<file path="src/rtl/eth_pkg.sv">
// Shared constants and types for the Ethernet receive parser.
// Latency: n/a (package only).
// Backpressure: n/a (package only).
package eth_pkg;

    localparam logic [15:0] ETH_ARP        = 16'h0806;
    localparam logic [15:0] ETH_IPV4       = 16'h0800;

    localparam logic [15:0] ARP_HTYPE_ETH  = 16'h0001;
    localparam logic [15:0] ARP_PTYPE_IPV4 = 16'h0800;
    localparam logic [7:0]  ARP_HLEN_ETH   = 8'd6;
    localparam logic [7:0]  ARP_PLEN_IPV4  = 8'd4;
    localparam logic [15:0] ARP_OPER_REQ   = 16'd1;
    localparam logic [15:0] ARP_OPER_REP   = 16'd2;

    // Byte index one past the last ARP field (TPA ends at byte 41)
    localparam logic [10:0] ARP_END_N      = 11'd42;

    typedef enum logic [1:0] {
        PKT_NONE    = 2'b00,
        PKT_ARP_REQ = 2'b01,
        PKT_ARP_REP = 2'b10,
        PKT_IPV4    = 2'b11
    } pkt_type_t;

    typedef enum logic [2:0] {
        ST_SKIP  = 3'd0,
        ST_IDLE  = 3'd1,
        ST_PRE   = 3'd2,
        ST_HDR   = 3'd3,
        ST_BODY  = 3'd4,
        ST_DRAIN = 3'd5,
        ST_END   = 3'd6
    } state_t;

    // Saturating increment for the 11-bit frame length counter
    function automatic logic [10:0] len_inc(input logic [10:0] n);
        return (n == 11'h7FF) ? n : n + 11'd1;
    endfunction

endpackage

</file>
<file path="src/rtl/eth_rx_preamble.sv">
// Preamble/SFD tracker: SOF on the SFD byte, byte strobe for every frame byte, EOF on the first dv=0.
// Latency: combinational strobes from registered state; EOF is asserted in the first dv=0 cycle.
// Backpressure: none; the PHY stream cannot be stalled, so every byte is consumed as it arrives.
module eth_rx_preamble
    import eth_pkg::*;
(
    input  logic       clk,
    input  logic       rst_n,
    input  logic [7:0] i_rx_data,
    input  logic       i_rx_dv,
    output logic       o_sof,
    output logic       o_byte_vld,
    output logic       o_eof
);

    state_t state_q, state_d;

    // Next-state and strobe decode; ST_HDR here simply means "inside a frame"
    always_comb begin
        state_d    = state_q;
        o_sof      = 1'b0;
        o_byte_vld = 1'b0;
        o_eof      = 1'b0;
        case (state_q)
            // Coming out of reset mid-frame: ignore everything until the line goes idle
            ST_SKIP: if (!i_rx_dv) state_d = ST_IDLE;
            ST_IDLE: if (i_rx_dv) state_d = (i_rx_data == 8'h55) ? ST_PRE : ST_SKIP;
            ST_PRE: begin
                if (!i_rx_dv) begin
                    state_d = ST_IDLE;
                end else if (i_rx_data == 8'hD5) begin
                    state_d = ST_HDR;
                    o_sof   = 1'b1;
                end else if (i_rx_data != 8'h55) begin
                    state_d = ST_SKIP;
                end
            end
            ST_HDR: begin
                if (i_rx_dv) begin
                    o_byte_vld = 1'b1;
                end else begin
                    o_eof   = 1'b1;
                    state_d = ST_END;
                end
            end
            // Pulse cycle in the parser; any byte arriving now is ignored
            ST_END:  state_d = ST_IDLE;
            default: state_d = ST_SKIP;
        endcase
    end

    // State register
    always_ff @(posedge clk or negedge rst_n) begin
        if (!rst_n) state_q <= ST_SKIP;
        else        state_q <= state_d;
    end

endmodule

</file>
<file path="src/rtl/eth_rx_parser.sv">
// Ethernet RX parser: extracts MACs and ARP fields, classifies the frame, counts drops.
// Latency: o_pkt_type pulses one cycle after the first dv=0 cycle of a frame.
// Backpressure: none; one byte per cycle is always accepted, outputs hold between pulses.
module eth_rx_parser
    import eth_pkg::*;
#(
    parameter logic [47:0] LOCAL_MAC  = 48'h02_00_00_00_00_01,
    parameter bit          MAC_FILTER = 1'b0,
    parameter int          MIN_LEN    = 64,
    parameter int          MAX_LEN    = 1518
) (
    input  logic        clk,
    input  logic        rst_n,
    input  logic [7:0]  i_rx_data,
    input  logic        i_rx_dv,
    input  logic        i_rx_er,
    output logic [47:0] o_dst_mac,
    output logic [47:0] o_src_mac,
    output logic [47:0] o_SHA,
    output logic [31:0] o_SPA,
    output logic [47:0] o_THA,
    output logic [31:0] o_TPA,
    output logic [1:0]  o_pkt_type,
    output logic [15:0] o_drop_cnt
);

    localparam logic [10:0] MIN_N = 11'(MIN_LEN);
    localparam logic [10:0] MAX_N = 11'(MAX_LEN);

    logic sof, byte_vld, eof;

    eth_rx_preamble u_pre (
        .clk        (clk),
        .rst_n      (rst_n),
        .i_rx_data  (i_rx_data),
        .i_rx_dv    (i_rx_dv),
        .o_sof      (sof),
        .o_byte_vld (byte_vld),
        .o_eof      (eof)
    );

    // Working registers (filled while the frame streams in)
    state_t      phase_q, phase_d;
    logic [10:0] n_q, n_d;
    logic        er_q, er_d, is_arp_q, is_arp_d, is_ipv4_q, is_ipv4_d;
    logic [47:0] dst_q, dst_d, src_q, src_d, sha_q, sha_d, tha_q, tha_d;
    logic [31:0] spa_q, spa_d, tpa_q, tpa_d;
    logic [15:0] htype_q, htype_d, ptype_q, ptype_d, oper_q, oper_d;
    logic [7:0]  etype_hi_q, etype_hi_d, hlen_q, hlen_d, plen_q, plen_d;

    // Output registers (loaded only in the pulse cycle)
    logic [47:0] dst_out_q, dst_out_d, src_out_q, src_out_d, sha_out_q, sha_out_d, tha_out_q, tha_out_d;
    logic [31:0] spa_out_q, spa_out_d, tpa_out_q, tpa_out_d;
    pkt_type_t   pkt_type_q, pkt_type_d;
    logic [15:0] drop_cnt_q, drop_cnt_d;

    logic [15:0] etype_now;
    logic        len_bad, arp_bad, filt_bad, frame_bad;

    assign etype_now = {etype_hi_q, i_rx_data};
    assign len_bad   = (n_q < MIN_N) || (n_q > MAX_N);
    assign arp_bad   = is_arp_q && ((n_q < ARP_END_N) || (htype_q != ARP_HTYPE_ETH) ||
                       (ptype_q != ARP_PTYPE_IPV4) || (hlen_q != ARP_HLEN_ETH) ||
                       (plen_q != ARP_PLEN_IPV4) ||
                       ((oper_q != ARP_OPER_REQ) && (oper_q != ARP_OPER_REP)));
    assign filt_bad  = MAC_FILTER && (dst_q != LOCAL_MAC) && (dst_q != 48'hFFFF_FFFF_FFFF);
    assign frame_bad = er_q || len_bad || arp_bad || filt_bad;

    // Field capture while streaming, then classification and output load at end of frame
    always_comb begin
        phase_d    = phase_q;     n_d       = n_q;       er_d       = er_q;
        is_arp_d   = is_arp_q;    is_ipv4_d = is_ipv4_q;
        dst_d      = dst_q;       src_d     = src_q;     etype_hi_d = etype_hi_q;
        htype_d    = htype_q;     ptype_d   = ptype_q;   hlen_d     = hlen_q;
        plen_d     = plen_q;      oper_d    = oper_q;
        sha_d      = sha_q;       spa_d     = spa_q;     tha_d      = tha_q;   tpa_d = tpa_q;
        dst_out_d  = dst_out_q;   src_out_d = src_out_q;
        sha_out_d  = sha_out_q;   spa_out_d = spa_out_q;
        tha_out_d  = tha_out_q;   tpa_out_d = tpa_out_q;
        drop_cnt_d = drop_cnt_q;
        pkt_type_d = PKT_NONE;

        if (sof) begin
            phase_d   = ST_HDR;
            n_d       = 11'd0;
            er_d      = i_rx_er;
            is_arp_d  = 1'b0;
            is_ipv4_d = 1'b0;
        end else if (byte_vld) begin
            n_d = len_inc(n_q);
            if (i_rx_er) er_d = 1'b1;
            case (phase_q)
                ST_HDR: begin
                    if (n_q < 11'd6)       dst_d      = {dst_q[39:0], i_rx_data};
                    else if (n_q < 11'd12) src_d      = {src_q[39:0], i_rx_data};
                    else                   etype_hi_d = i_rx_data;
                    if (n_q == 11'd13) begin
                        is_arp_d  = (etype_now == ETH_ARP);
                        is_ipv4_d = (etype_now == ETH_IPV4);
                        phase_d   = (etype_now == ETH_ARP) ? ST_BODY : ST_DRAIN;
                    end
                end
                ST_BODY: begin
                    if (n_q < 11'd16)       htype_d = {htype_q[7:0], i_rx_data};
                    else if (n_q < 11'd18)  ptype_d = {ptype_q[7:0], i_rx_data};
                    else if (n_q == 11'd18) hlen_d  = i_rx_data;
                    else if (n_q == 11'd19) plen_d  = i_rx_data;
                    else if (n_q < 11'd22)  oper_d  = {oper_q[7:0], i_rx_data};
                    else if (n_q < 11'd28)  sha_d   = {sha_q[39:0], i_rx_data};
                    else if (n_q < 11'd32)  spa_d   = {spa_q[23:0], i_rx_data};
                    else if (n_q < 11'd38)  tha_d   = {tha_q[39:0], i_rx_data};
                    else                    tpa_d   = {tpa_q[23:0], i_rx_data};
                    if (n_q == 11'd41) phase_d = ST_DRAIN;
                end
                default: ;
            endcase
        end

        if (eof) begin
            if (frame_bad) begin
                drop_cnt_d = drop_cnt_q + 16'd1;
            end else if (is_arp_q) begin
                pkt_type_d = (oper_q == ARP_OPER_REQ) ? PKT_ARP_REQ : PKT_ARP_REP;
                dst_out_d  = dst_q;  src_out_d = src_q;
                sha_out_d  = sha_q;  spa_out_d = spa_q;
                tha_out_d  = tha_q;  tpa_out_d = tpa_q;
            end else if (is_ipv4_q) begin
                pkt_type_d = PKT_IPV4;
                dst_out_d  = dst_q;  src_out_d = src_q;
                sha_out_d  = '0;     spa_out_d = '0;
                tha_out_d  = '0;     tpa_out_d = '0;
            end
        end
    end

    // All working and output state
    always_ff @(posedge clk or negedge rst_n) begin
        if (!rst_n) begin
            phase_q    <= ST_HDR;  n_q       <= '0;  er_q       <= 1'b0;
            is_arp_q   <= 1'b0;    is_ipv4_q <= 1'b0;
            dst_q      <= '0;      src_q     <= '0;  etype_hi_q <= '0;
            htype_q    <= '0;      ptype_q   <= '0;  hlen_q     <= '0;
            plen_q     <= '0;      oper_q    <= '0;
            sha_q      <= '0;      spa_q     <= '0;  tha_q      <= '0;  tpa_q <= '0;
            dst_out_q  <= '0;      src_out_q <= '0;
            sha_out_q  <= '0;      spa_out_q <= '0;
            tha_out_q  <= '0;      tpa_out_q <= '0;
            pkt_type_q <= PKT_NONE;
            drop_cnt_q <= '0;
        end else begin
            phase_q    <= phase_d;    n_q       <= n_d;       er_q       <= er_d;
            is_arp_q   <= is_arp_d;   is_ipv4_q <= is_ipv4_d;
            dst_q      <= dst_d;      src_q     <= src_d;     etype_hi_q <= etype_hi_d;
            htype_q    <= htype_d;    ptype_q   <= ptype_d;   hlen_q     <= hlen_d;
            plen_q     <= plen_d;     oper_q    <= oper_d;
            sha_q      <= sha_d;      spa_q     <= spa_d;     tha_q      <= tha_d;   tpa_q <= tpa_d;
            dst_out_q  <= dst_out_d;  src_out_q <= src_out_d;
            sha_out_q  <= sha_out_d;  spa_out_q <= spa_out_d;
            tha_out_q  <= tha_out_d;  tpa_out_q <= tpa_out_d;
            pkt_type_q <= pkt_type_d;
            drop_cnt_q <= drop_cnt_d;
        end
    end

    assign o_dst_mac  = dst_out_q;
    assign o_src_mac  = src_out_q;
    assign o_SHA      = sha_out_q;
    assign o_SPA      = spa_out_q;
    assign o_THA      = tha_out_q;
    assign o_TPA      = tpa_out_q;
    assign o_pkt_type = pkt_type_q;
    assign o_drop_cnt = drop_cnt_q;

endmodule

</file>
<file path="config.mk">
export PLATFORM = ihp-sg13g2
export DESIGN_NAME = eth_rx_parser
export DESIGN_NICKNAME = d
export VERILOG_FILES = /design/src/rtl/eth_pkg.sv /design/src/rtl/eth_rx_preamble.sv /design/src/rtl/eth_rx_parser.sv
export SDC_FILE = /design/constraint.sdc
export NUM_CORES = 1
export LEC_CHECK = 0
export BUFFER_PORTS_ARGS = -buffer_cell sg13g2_buf_4
export CAP_MARGIN = 20
export CORE_AREA = 20 20 342 345
export CTS_BUF_LIST = sg13g2_buf_8 sg13g2_buf_16
export DETAILED_ROUTE_END_ITERATION = 6
export DIE_AREA = 0 0 362 365
export PLACE_DENSITY_LB_ADDON = 0.12
export RECOVER_POWER = 25
export SLEW_MARGIN = 20
export SYNTH_ARGS = -nofsm -noshare
export SYNTH_HDL_FRONTEND = slang
export SYNTH_SLANG_ARGS = --single-unit
</file>
<file path="constraint.sdc">
create_clock -name clk -period 2.1 [get_ports clk]
set_input_delay 0.21 -clock clk [delete_from_list [all_inputs] [get_ports clk]]
set_output_delay 0.21 -clock clk [all_outputs]
set_load 0.1 [all_outputs]
</file>
-- Word level (Yosys, flattened, before mapping)
Index checks and enable logic that the tools add are counted.
- register bits: 622
- logic and storage cells: 167
- output and inout port bits: 274
- add/sub/neg operators: 2
- bitwise operators: 12
- multiplexer cells: 50
- order comparisons: 11
- eq/ne operators: 30
- reductions and logical operators: 36
- operator list (kind ; count):
    48-bit two-way mux ; 7
    32-bit two-way mux ; 3
    11-bit by 5-bit < comparator with 1-bit output, second input constant ; 4
    11-bit by 6-bit < comparator with 1-bit output, second input constant ; 3
    11-bit two-way mux ; 3
    16-bit by 12-bit equality test with 1-bit output, second input constant ; 2
    16-bit by 1-bit != test with 1-bit output, second input constant ; 2
    3-bit two-way mux ; 10
    11-bit by 5-bit equality test with 1-bit output, second input constant ; 2
    11-bit AND reduction ; 2
    1-bit two-way mux ; 19
    16-bit by 1-bit adder with 16-bit output, second input constant ; 1
    16-bit by 1-bit equality test with 1-bit output, second input constant ; 1
    16-bit by 12-bit != test with 1-bit output, second input constant ; 1
    16-bit by 2-bit != test with 1-bit output, second input constant ; 1
    8-bit by 3-bit != test with 1-bit output, second input constant ; 2
    4-bit AND reduction ; 4
    3-bit one-hot mux with 5 select lines ; 1
    5-bit AND reduction ; 3
    2-bit two-way mux ; 6
    1-bit inverter ; 12
    11-bit by 1-bit adder with 11-bit output, second input constant ; 1
    11-bit equality test, second input constant ; 1
    11-bit by 4-bit equality test with 1-bit output, second input constant ; 1
    other kinds (27) ; 49

-- Longest topological paths before layout
Gate-level depths: netlist of the first run.
- depth after elaboration: 10
- mapped depth: 13
- gate-level depth less buffers: 6

-- Modules after synthesis
From an unflattened synthesis of the first run, not the netlist that was laid out.
- cell total of the unflattened synthesis: 1702
- area, all modules: 44867.7 um2
- modules (own cells, without submodules) (module ; area each (um2) ; cells an instance ; instances ; seq. area each (um2)):
    eth_rx_parser ; 44524.8 ; 1678 ; 1 ; 30324.1
    eth_rx_preamble ; 342.9 ; 24 ; 1 ; 147.0

-- Least setup slack after synthesis of the first run
No wires, ideal clock.
- kind: register to register
- start: reg drop_cnt_q[0], in the netlist o_drop_cnt[0]
- end: reg drop_cnt_q[11], in the netlist o_drop_cnt[11]
- required time: 1.963 ns
- stages on the path, launching flop included: 10
- clock period less this slack: 1.638 ns
- path slack: 0.462 ns
- arrival: 1.501 ns
- cell sequence: dfrbpq_1 -> buf_1 -> nand2_1 -> nor4_1 -> buf_2 -> and4_1 -> buf_2 -> nand4_1 -> a21oi_1 -> xor2_1
- cells in the longest elaborated chain, start to end: 1
- RTL lines (element ; RTL line ; text):
    start: declaration ; eth_rx_parser.sv:55 ; logic [15:0] drop_cnt_q, drop_cnt_d;
    start signal: assignment ; eth_rx_parser.sv:161 ; drop_cnt_q <= drop_cnt_d;
    16-bit by 1-bit adder with 16-bit output ; eth_rx_parser.sv:121 ; drop_cnt_d = drop_cnt_q + 16'd1;
Every way passes these cells.
A chain may end at the register's enable or synchronous reset.

-- Worst setup path after layout of the first run
- start: reg oper_q[2]
- end: reg spa_out_q[7], in the netlist o_SPA[7]
- cells in the longest elaborated chain, start to end: 7
- elaborated cells between the ends (all ways): 8
- RTL lines (element ; RTL line ; text):
    start: declaration ; eth_rx_parser.sv:48 ; logic [15:0] htype_q, htype_d, ptype_q, ptype_d, oper_q, oper_d;
    start signal: assignment ; eth_rx_parser.sv:155 ; plen_q <= plen_d; oper_q <= oper_d;
    16-bit by 1-bit != test with 1-bit output / 16-bit by 2-bit != test with 1-bit output (equally long branches) ; eth_rx_parser.sv:65 ; ((oper_q != ARP_OPER_REQ) && (oper_q != ARP_OPER_REP)));
    1-bit logical AND * ; eth_rx_parser.sv:65 ;
    1-bit logical OR * ; eth_rx_parser.sv:64 ; (plen_q != ARP_PLEN_IPV4) ||
    1-bit logical AND * ; eth_rx_parser.sv:62 ; assign arp_bad = is_arp_q && ((n_q < ARP_END_N) || (htype_q != ARP_HTYPE_ETH) ||
    1-bit logical OR * ; eth_rx_parser.sv:67 ; assign frame_bad = er_q || len_bad || arp_bad || filt_bad;
    1-bit inverter (no line) * ; - ;
    3-bit AND reduction (no line) * ; - ;
    end signal: assignment ; eth_rx_parser.sv:158 ; sha_out_q <= sha_out_d; spa_out_q <= spa_out_d;
    end: declaration ; eth_rx_parser.sv:53 ; logic [31:0] spa_out_q, spa_out_d, tpa_out_q, tpa_out_d;
Every way passes the cells marked *; elsewhere a longest branch is shown, timed or not.

==> run metrics, run 1 <==
status=complete, but fails checks; failing checks=fanout limit; CTS clock-pin slew for the worst setup and hold paths=approximately 0.020 ns; PwrDens=about 470 nW/um^2; r2r worst-path depth=10; Chip Width=approximately 360 um; die area=132100 um^2; worst slew pin tran=0.4182 ns; Yosys cell types=32; DR WL Metal4=801 um; xor/xnor share of the synthesized area=less than 1%; Pins Over Slew Limit=0; startpoint types=flip-flop; max incr delay on CP=0.23 ns; initial antenna violation count=0; Core ar.=just over 100000 um^2; ratio of cells with drive above 1 in the final layout=a little under a fifth; WP data arrival=approximately 2.2 ns; Yosys reg bits=622; Tot GR Track Use=under 10%; clock sinks=~620; most used cell, CP=buf_1; number of diodes=0; Sum Neg Setup Slack=0 ns; syn_nets=around 1900; CP Capture Type=flip-flop; number of vias per cell=between 6 and 7; Reg-to-Reg Start=oper_q[2]; GP Congestion=~0.54; Fmax achieved=~510 MHz; worst skew pair latency=~0.34 ns; worst clock skew=just over 0.01 ns; first-pass GRT wire length=125900 um; DRT iter0 DRCs=495; FP Rows=between 80 and 90; CP startpoint=oper_q[2]; CTS max path bufs=3; CP max stage cell=nor4_2; hold-critical path depth=3; Area growth, synth to finish=18.52%; Comb pwr share=under 10%; Pleak=3.446 uW; RSZ-0062 raised after global routing=no; complex-gate fraction of the synthesized area=~3.9%; # IOs=286; via total after detailed routing=between 10000 and 15000; top_reg_cell synth=dfrbpq_1; Residual DRC=0; Peak VDD IR=a little over 0.01 V; Seq/Total Area, Yosys=between 60 and 70%; portion of total power attributed to sequential cells=60.0%; dpl hpwl=between 60000 and 70000 um; CTS tree=done; DIE HEIGHT=365 um; Metal2 wire length=40830 um; Remaining Overflow, GRT=0; Ys Warns=1; Synth area leaders=dfrbpq_1 (66%), mux2_1 (17%), o21ai_1 (3.3%); share of the synthesized area in the top cell type=65.74%; Cell Int Power=22380 uW; CTS Root Cell=buf_16; Metal3 WL=between 40000 and 50000 um; largest family of logic cells by synthesized area=multiplexers; CP Class=flip-flop to flip-flop; Avg Inst Size Synth=around 24 um^2; # H-tree levels=4; switching share of power=between 10% and 20%; Post-Place Cells=around 2300; post-synthesis simple-gate area fraction=between 5 and 6%; mux cell area share after synthesis=roughly 17%; Starting Density=44.86%; Max Cap Violations=0; hold path startpoint=i_rx_er; vias in the first global route=16880; Final setup viols=0; clock share of power=38.8%; pin count of the biggest net entering global routing=17; clock period minus worst slack=1.960 ns; Final ANT Viol Nets=0; CP Max Fanout=8; max-fanout violation count=1; number of well taps=0; Final Hold Fails=0; post-synthesis cell count=~1900; leading area contributor after synthesis=dfrbpq_1; min-delay worst type=input pin to flip-flop; relative slew slack=83.32%; Net Switching=~3600 uW; port bufs=roughly 290; final wirelength=between 80000 and 90000 um; Num CTS Buffers=95; Nets=about 2400; final std cells w/o fill=approximately 2400; CP required=~2.3 ns; DR WL/cell=about 34 um; Cell Area, Synth=roughly 46000 um^2; Final Util=between 50% and 60%; drt pass-1 iters=4; cell chain of the critical path=nor4_2 > nand4_1 > nor4_2 > nand3_1 > a21oi_2 > buf_2 > buf_1 > buf_1 > buf_1 > o21ai_1; crit share post-route=93.32%
flip-flops by register name, summed over array words and instances (netlist names), 48 cells and up:
register / count
sha_q: 48
tha_q: 48
o_THA: 48
o_src_mac: 48
o_dst_mac: 48
src_q: 48
o_SHA: 48
dst_q: 48
per-layer routing:
metal / share of wire (%) / up-vias / track usage (%)
Metal4: 0.97 / 0 / 0
Metal3: 50 / 108 / 14.74
Metal2: 49 / 6825 / 18.31
Metal5: 0 / - / 0
Metal1: - / 7965 / -
worst max-delay path: cells and delay by family, from the launching register on:
kind	cells	cell delay, ns
flops	1	0.20
buf+inv	4	0.64
compound gates	2	0.23
simple gates	4	0.77
cells in the final DEF (no fill, tap or decap), drive strengths merged, types with 18 or more instances in the layout:
| cell | count |
|---|---|
| a21oi | 26 |
| buf | 670 |
| dfrbpq | 622 |
| inv | 179 |
| mux2 | 426 |
| nand2 | 178 |
| nand3 | 18 |
| nor2 | 31 |
| nor4 | 20 |
| o21ai | 170 |
| xor2 | 20 |
path summary, 6_finish.rpt:
path	to	slack [ns]
worst max-delay path	o_SPA[7]	0.14
worst min-delay path	er_q	0.05
worst max register to register	o_SPA[7]	0.14
worst min register to register	o_THA[46]	0.28
max in group asynchronous	o_THA[39]	0.74
min in group asynchronous	o_drop_cnt[11]	0.45
synth_stat cells (all sizes together), types with 13 or more instances:
library cell and count:
nand2 178, nor4 20, inv 178, mux2 426, nor2 31, a21oi 26, dfrbpq 622, o21ai 170
nor3 13, nand4 16, xor2 20, nand3 18, buf 140
area by class of cell:
class / count / area, um^2
clock buffer: 97 / 4400
clock inverter: 1 / 7.258
fill: 5314 / 48400
inverter: 178 / 968.9
multi-input combinational: 965 / 12620
sequential: 622 / 30470
timing repair buffer: 573 / 6465
power by group through the flow:
stage | registers [uW] | clock network, uW | logic, uW
detailed placement | 15700 | 0 | 314
global placement | 15700 | 0 | 309
global route | 15600 | 10700 | 336
floorplan | 15800 | 0 | 55.8
CTS | 15600 | 10300 | 315
finish | 15600 | 10100 | 298
metrics by stage:
step | cell area [um^2] | worst slack (ns) | total power, uW | hold WS (ns)
floorplan | 46350 | 0.4623 | 15810 | 0.2621
global placement | 50540 | 0.2118 | 16050 | 0.2700
detailed placement | 50570 | 0.08674 | 16060 | 0.2769
CTS | 54970 | 0.1044 | 26190 | 0.004625
global route | 54930 | 0.01085 | 26620 | 0.00002331
finish | 54930 | 0.1402 | 26030 | 0.05309
logic make-up (layout without fill, tap and decap cells):
kind of cell / count (synthesis) / in the layout
DFF: 622 / 622
muxes: 426 / 426
buffers and inverters: 318 / 849
and+or+nand+nor: 317 / 317
AOI/OAI and AO/OA: 198 / 198
xor gates and xnor gates: 24 / 24
timing repair:
item | 4_1_cts | 5_1_grt
setup buffers | 0 | 2
resized for setup | 0 | 1
hold buffers | 0 | 0
hold endpoints to repair | 0 | 0
endpoints found under the setup margin | 0 | 15
Power figures use the tool's default switching activity.
==> run 2: changes to the inputs <==
--- a/config.mk
+++ b/config.mk
@@ -9,6 +9,7 @@
 export CAP_MARGIN = 20
 export CORE_AREA = 20 20 342 345
 export CTS_BUF_LIST = sg13g2_buf_8 sg13g2_buf_16
+export CTS_CLUSTER_DIAMETER = 60
 export DETAILED_ROUTE_END_ITERATION = 6
 export DIE_AREA = 0 0 362 365
 export PLACE_DENSITY_LB_ADDON = 0.12
==> constraint.sdc (replaced) <==
create_clock -name clk -period 2.07 [get_ports clk]
set_input_delay 0.207 -clock clk [delete_from_list [all_inputs] [get_ports clk]]
set_output_delay 0.207 -clock clk [all_outputs]
set_load 0.1 [all_outputs]
==> run 2 against run 1 <==
The run still ends with fanout limit unresolved. Final cell count rose by 1.7%. Critical path type unchanged. Flip-flop and latch count did not move. Global-route usage barely moved. Clock power rose by 23%. Largest cell class unchanged.
==> run metrics, run 2 (synthesized netlist as in run 1, its figures left out) <==
CP Capture Type=flip-flop (unchanged); die area=132100 um^2 (unchanged); CP Max Fanout=8 (unchanged); Num CTS Buffers=106 (was 95); max-fanout violation count=1 (unchanged); vias in the first global route=16810 (was 16880); Pleak=3.411 uW (was 3.446 uW); final wirelength=82550 um (was 82730 um); CTS Root Cell=buf_16 (unchanged); number of well taps=0 (unchanged); Pins Over Slew Limit=0 (unchanged); pin count of the biggest net entering global routing=17 (unchanged); CP required=2.28 ns (was 2.31 ns); # H-tree levels=4 (unchanged); Final ANT Viol Nets=0 (unchanged); via total after detailed routing=14950 (was 14900); Final Hold Fails=0 (unchanged); switching share of power=14.45% (was 14.00%); Starting Density=44.86% (unchanged); Core ar.=103300 um^2 (unchanged); CTS tree=done (unchanged); startpoint types=flip-flop (unchanged); DR WL Metal4=412 um (was 801 um); Remaining Overflow, GRT=0 (unchanged); clock period minus worst slack=1.895 ns (was 1.960 ns); portion of total power attributed to sequential cells=55.4% (was 60.0%); Fmax achieved=527.6 MHz (was 510.3 MHz); crit share post-route=91.56% (was 93.32%); first-pass GRT wire length=125500 um (was 125900 um); Comb pwr share=1.1% (about the same); drt pass-1 iters=4 (unchanged); most frequent cells in the layout=dfrbpq_1 (622), mux2_1 (426), buf_4 (297) (was dfrbpq_1 (622), mux2_1 (426), buf_4 (289)); Tot GR Track Use=8.146% (was 8.185%); initial antenna violation count=0 (unchanged); WP data arrival=2.11 ns (was 2.17 ns); status=complete, but fails checks (unchanged); DRT iter0 DRCs=570 (was 495); Nets=2450 (was 2447); relative slew slack=83.13% (was 83.32%); dpl hpwl=62260 um (was 62650 um); clock share of power=43.5% (was 38.8%); worst skew pair latency=0.35 ns (was 0.34 ns); Final Util=54.35% (was 53.16%); CTS max path bufs=3 (unchanged); PwrDens=509.1 nW/um^2 (was 473.8 nW/um^2); Net Switching=4132 uW (was 3643 uW); CP max stage cell=or4_1 (was nor4_2); number of diodes=0 (unchanged); ratio of cells with drive above 1 in the final layout=19.50% (was 18.10%); port bufs=285 (unchanged); max incr delay on CP=0.23 ns (about the same); Metal3 WL=40340 um (was 41100 um); worst slew pin tran=0.4229 ns (was 0.4182 ns); Worst Setup Slack, final=0.1747 ns (was 0.1402 ns); CP Buf/Inv Count=4 (unchanged); failing checks=fanout limit (unchanged); CTS clock-pin slew for the worst setup and hold paths=0.02 ns (about the same); number of vias per cell=6.037 (was 6.116); DR WL/cell=33.32 um (was 33.96 um); Area growth, synth to finish=21.16% (was 18.52%); CP Class=flip-flop to flip-flop (unchanged); Final setup viols=0 (unchanged); min-delay worst type=input pin to flip-flop (unchanged); # IOs=286 (unchanged); most used cell, CP=buf_1 (unchanged); Max Cap Violations=0 (unchanged); clock sinks=622 (unchanged); worst clock skew=0.01341 ns (was 0.01017 ns); cell chain of the critical path=nor4_1 > nand3_1 > buf_1 > or4_1 > nor4_2 > buf_4 > buf_2 > buf_1 > nand2_1 > o21ai_1 (was nor4_2 > nand4_1 > nor4_2 > nand3_1 > a21oi_2 > buf_2 > buf_1 > buf_1 > buf_1 > o21ai_1); FP Rows=85 (unchanged); Metal2 wire length=41790 um (was 40830 um); Chip Width=362 um (unchanged); GP Congestion=0.5381 (was 0.5386); Cell Int Power=24460 uW (was 22380 uW); Residual DRC=0 (unchanged); Peak VDD IR=0.01891 V (was 0.01023 V); DIE HEIGHT=365 um (unchanged); post-place setup slack=0.04508 ns (was 0.08674 ns); RSZ-0062 raised after global routing=yes (was no); most common cell after layout, fill and taps aside=dfrbpq_1 (unchanged); delay-heaviest family, CP=simple AND/OR/NAND/NOR gates (unchanged)
[run 2: changes by cell type in the layout (fill, tap and decap cells not counted), moves of 3 or more]
cell / change
buf_16: +22
inv_1: +11
buf_4: +8
inv_2: +8
inv_4: +3
buf_1: -11
[run 2: layout make-up]
cell class	instances	area, um^2
sequential	622	30470
inverter	178	968.9
clock buffer	124	5516
timing repair buffer	565	6412
multi-input combinational	965	12630
clock inverter	23	157.9
fill	5218	47170
[run 2: what timing repair did]
action                                  CTS  global route
hold buffers                              0             0
endpoints found under the setup margin    0           174
resized for setup                         0             5
setup buffers                             0             7
hold endpoints to repair                  0             0
[run 2: metal layers]
layer	share of wire, %	up-vias	GRT usage (%)
Metal5	0	-	0
Metal3	49	75	14.33
Metal4	0.50	0	0
Metal2	51	6861	18.66
Metal1	-	8018	-
[run 2: path summary, 6_finish.rpt]
path | start | endpoint | slack, ns | cells after the start
worst max-delay path | ptype_q[8] | o_SHA[45] | 0.17 | 10
max in group asynchronous | rst_n | o_SHA[21] | 0.74 | 5
worst min register to register | tha_q[44] | o_THA[44] | 0.28 | 2
worst min-delay path | i_rx_er | er_q | 0.05 | 3
min in group asynchronous | rst_n | o_dst_mac[10] | 0.32 | 1
worst max register to register | ptype_q[8] | o_SHA[45] | 0.17 | 10
[run 2: power by group through the flow]
stage | sequential (uW) | clock, uW | combinational, uW
2_1_floorplan | 16000 | 0 | 56.6
3_3_place_gp | 16000 | 0 | 316
3_5_place_dp | 16000 | 0 | 322
4_1_cts | 15800 | 12600 | 323
5_1_grt | 15800 | 13000 | 338
6_report | 15900 | 12400 | 302
[run 2: worst min-delay path, cell delays in order]
cell and delay, ns:
buf_4 0.06, o21ai_1 0.04, o21ai_1 0.05
[run 2: metrics by stage]
stage	TNS, ns	hold slack, ns	power [uW]	std cells	area, um^2
finish	0	0.05352	28590	2477	56160
global route	-0.01375	0.01592	29190	2477	56160
floorplan	0	0.2621	16040	1905	46350
CTS	0	0.005388	28730	2470	56180
detailed placement	0	0.2732	16290	2323	50500
global placement	0	0.2738	16290	2321	50490
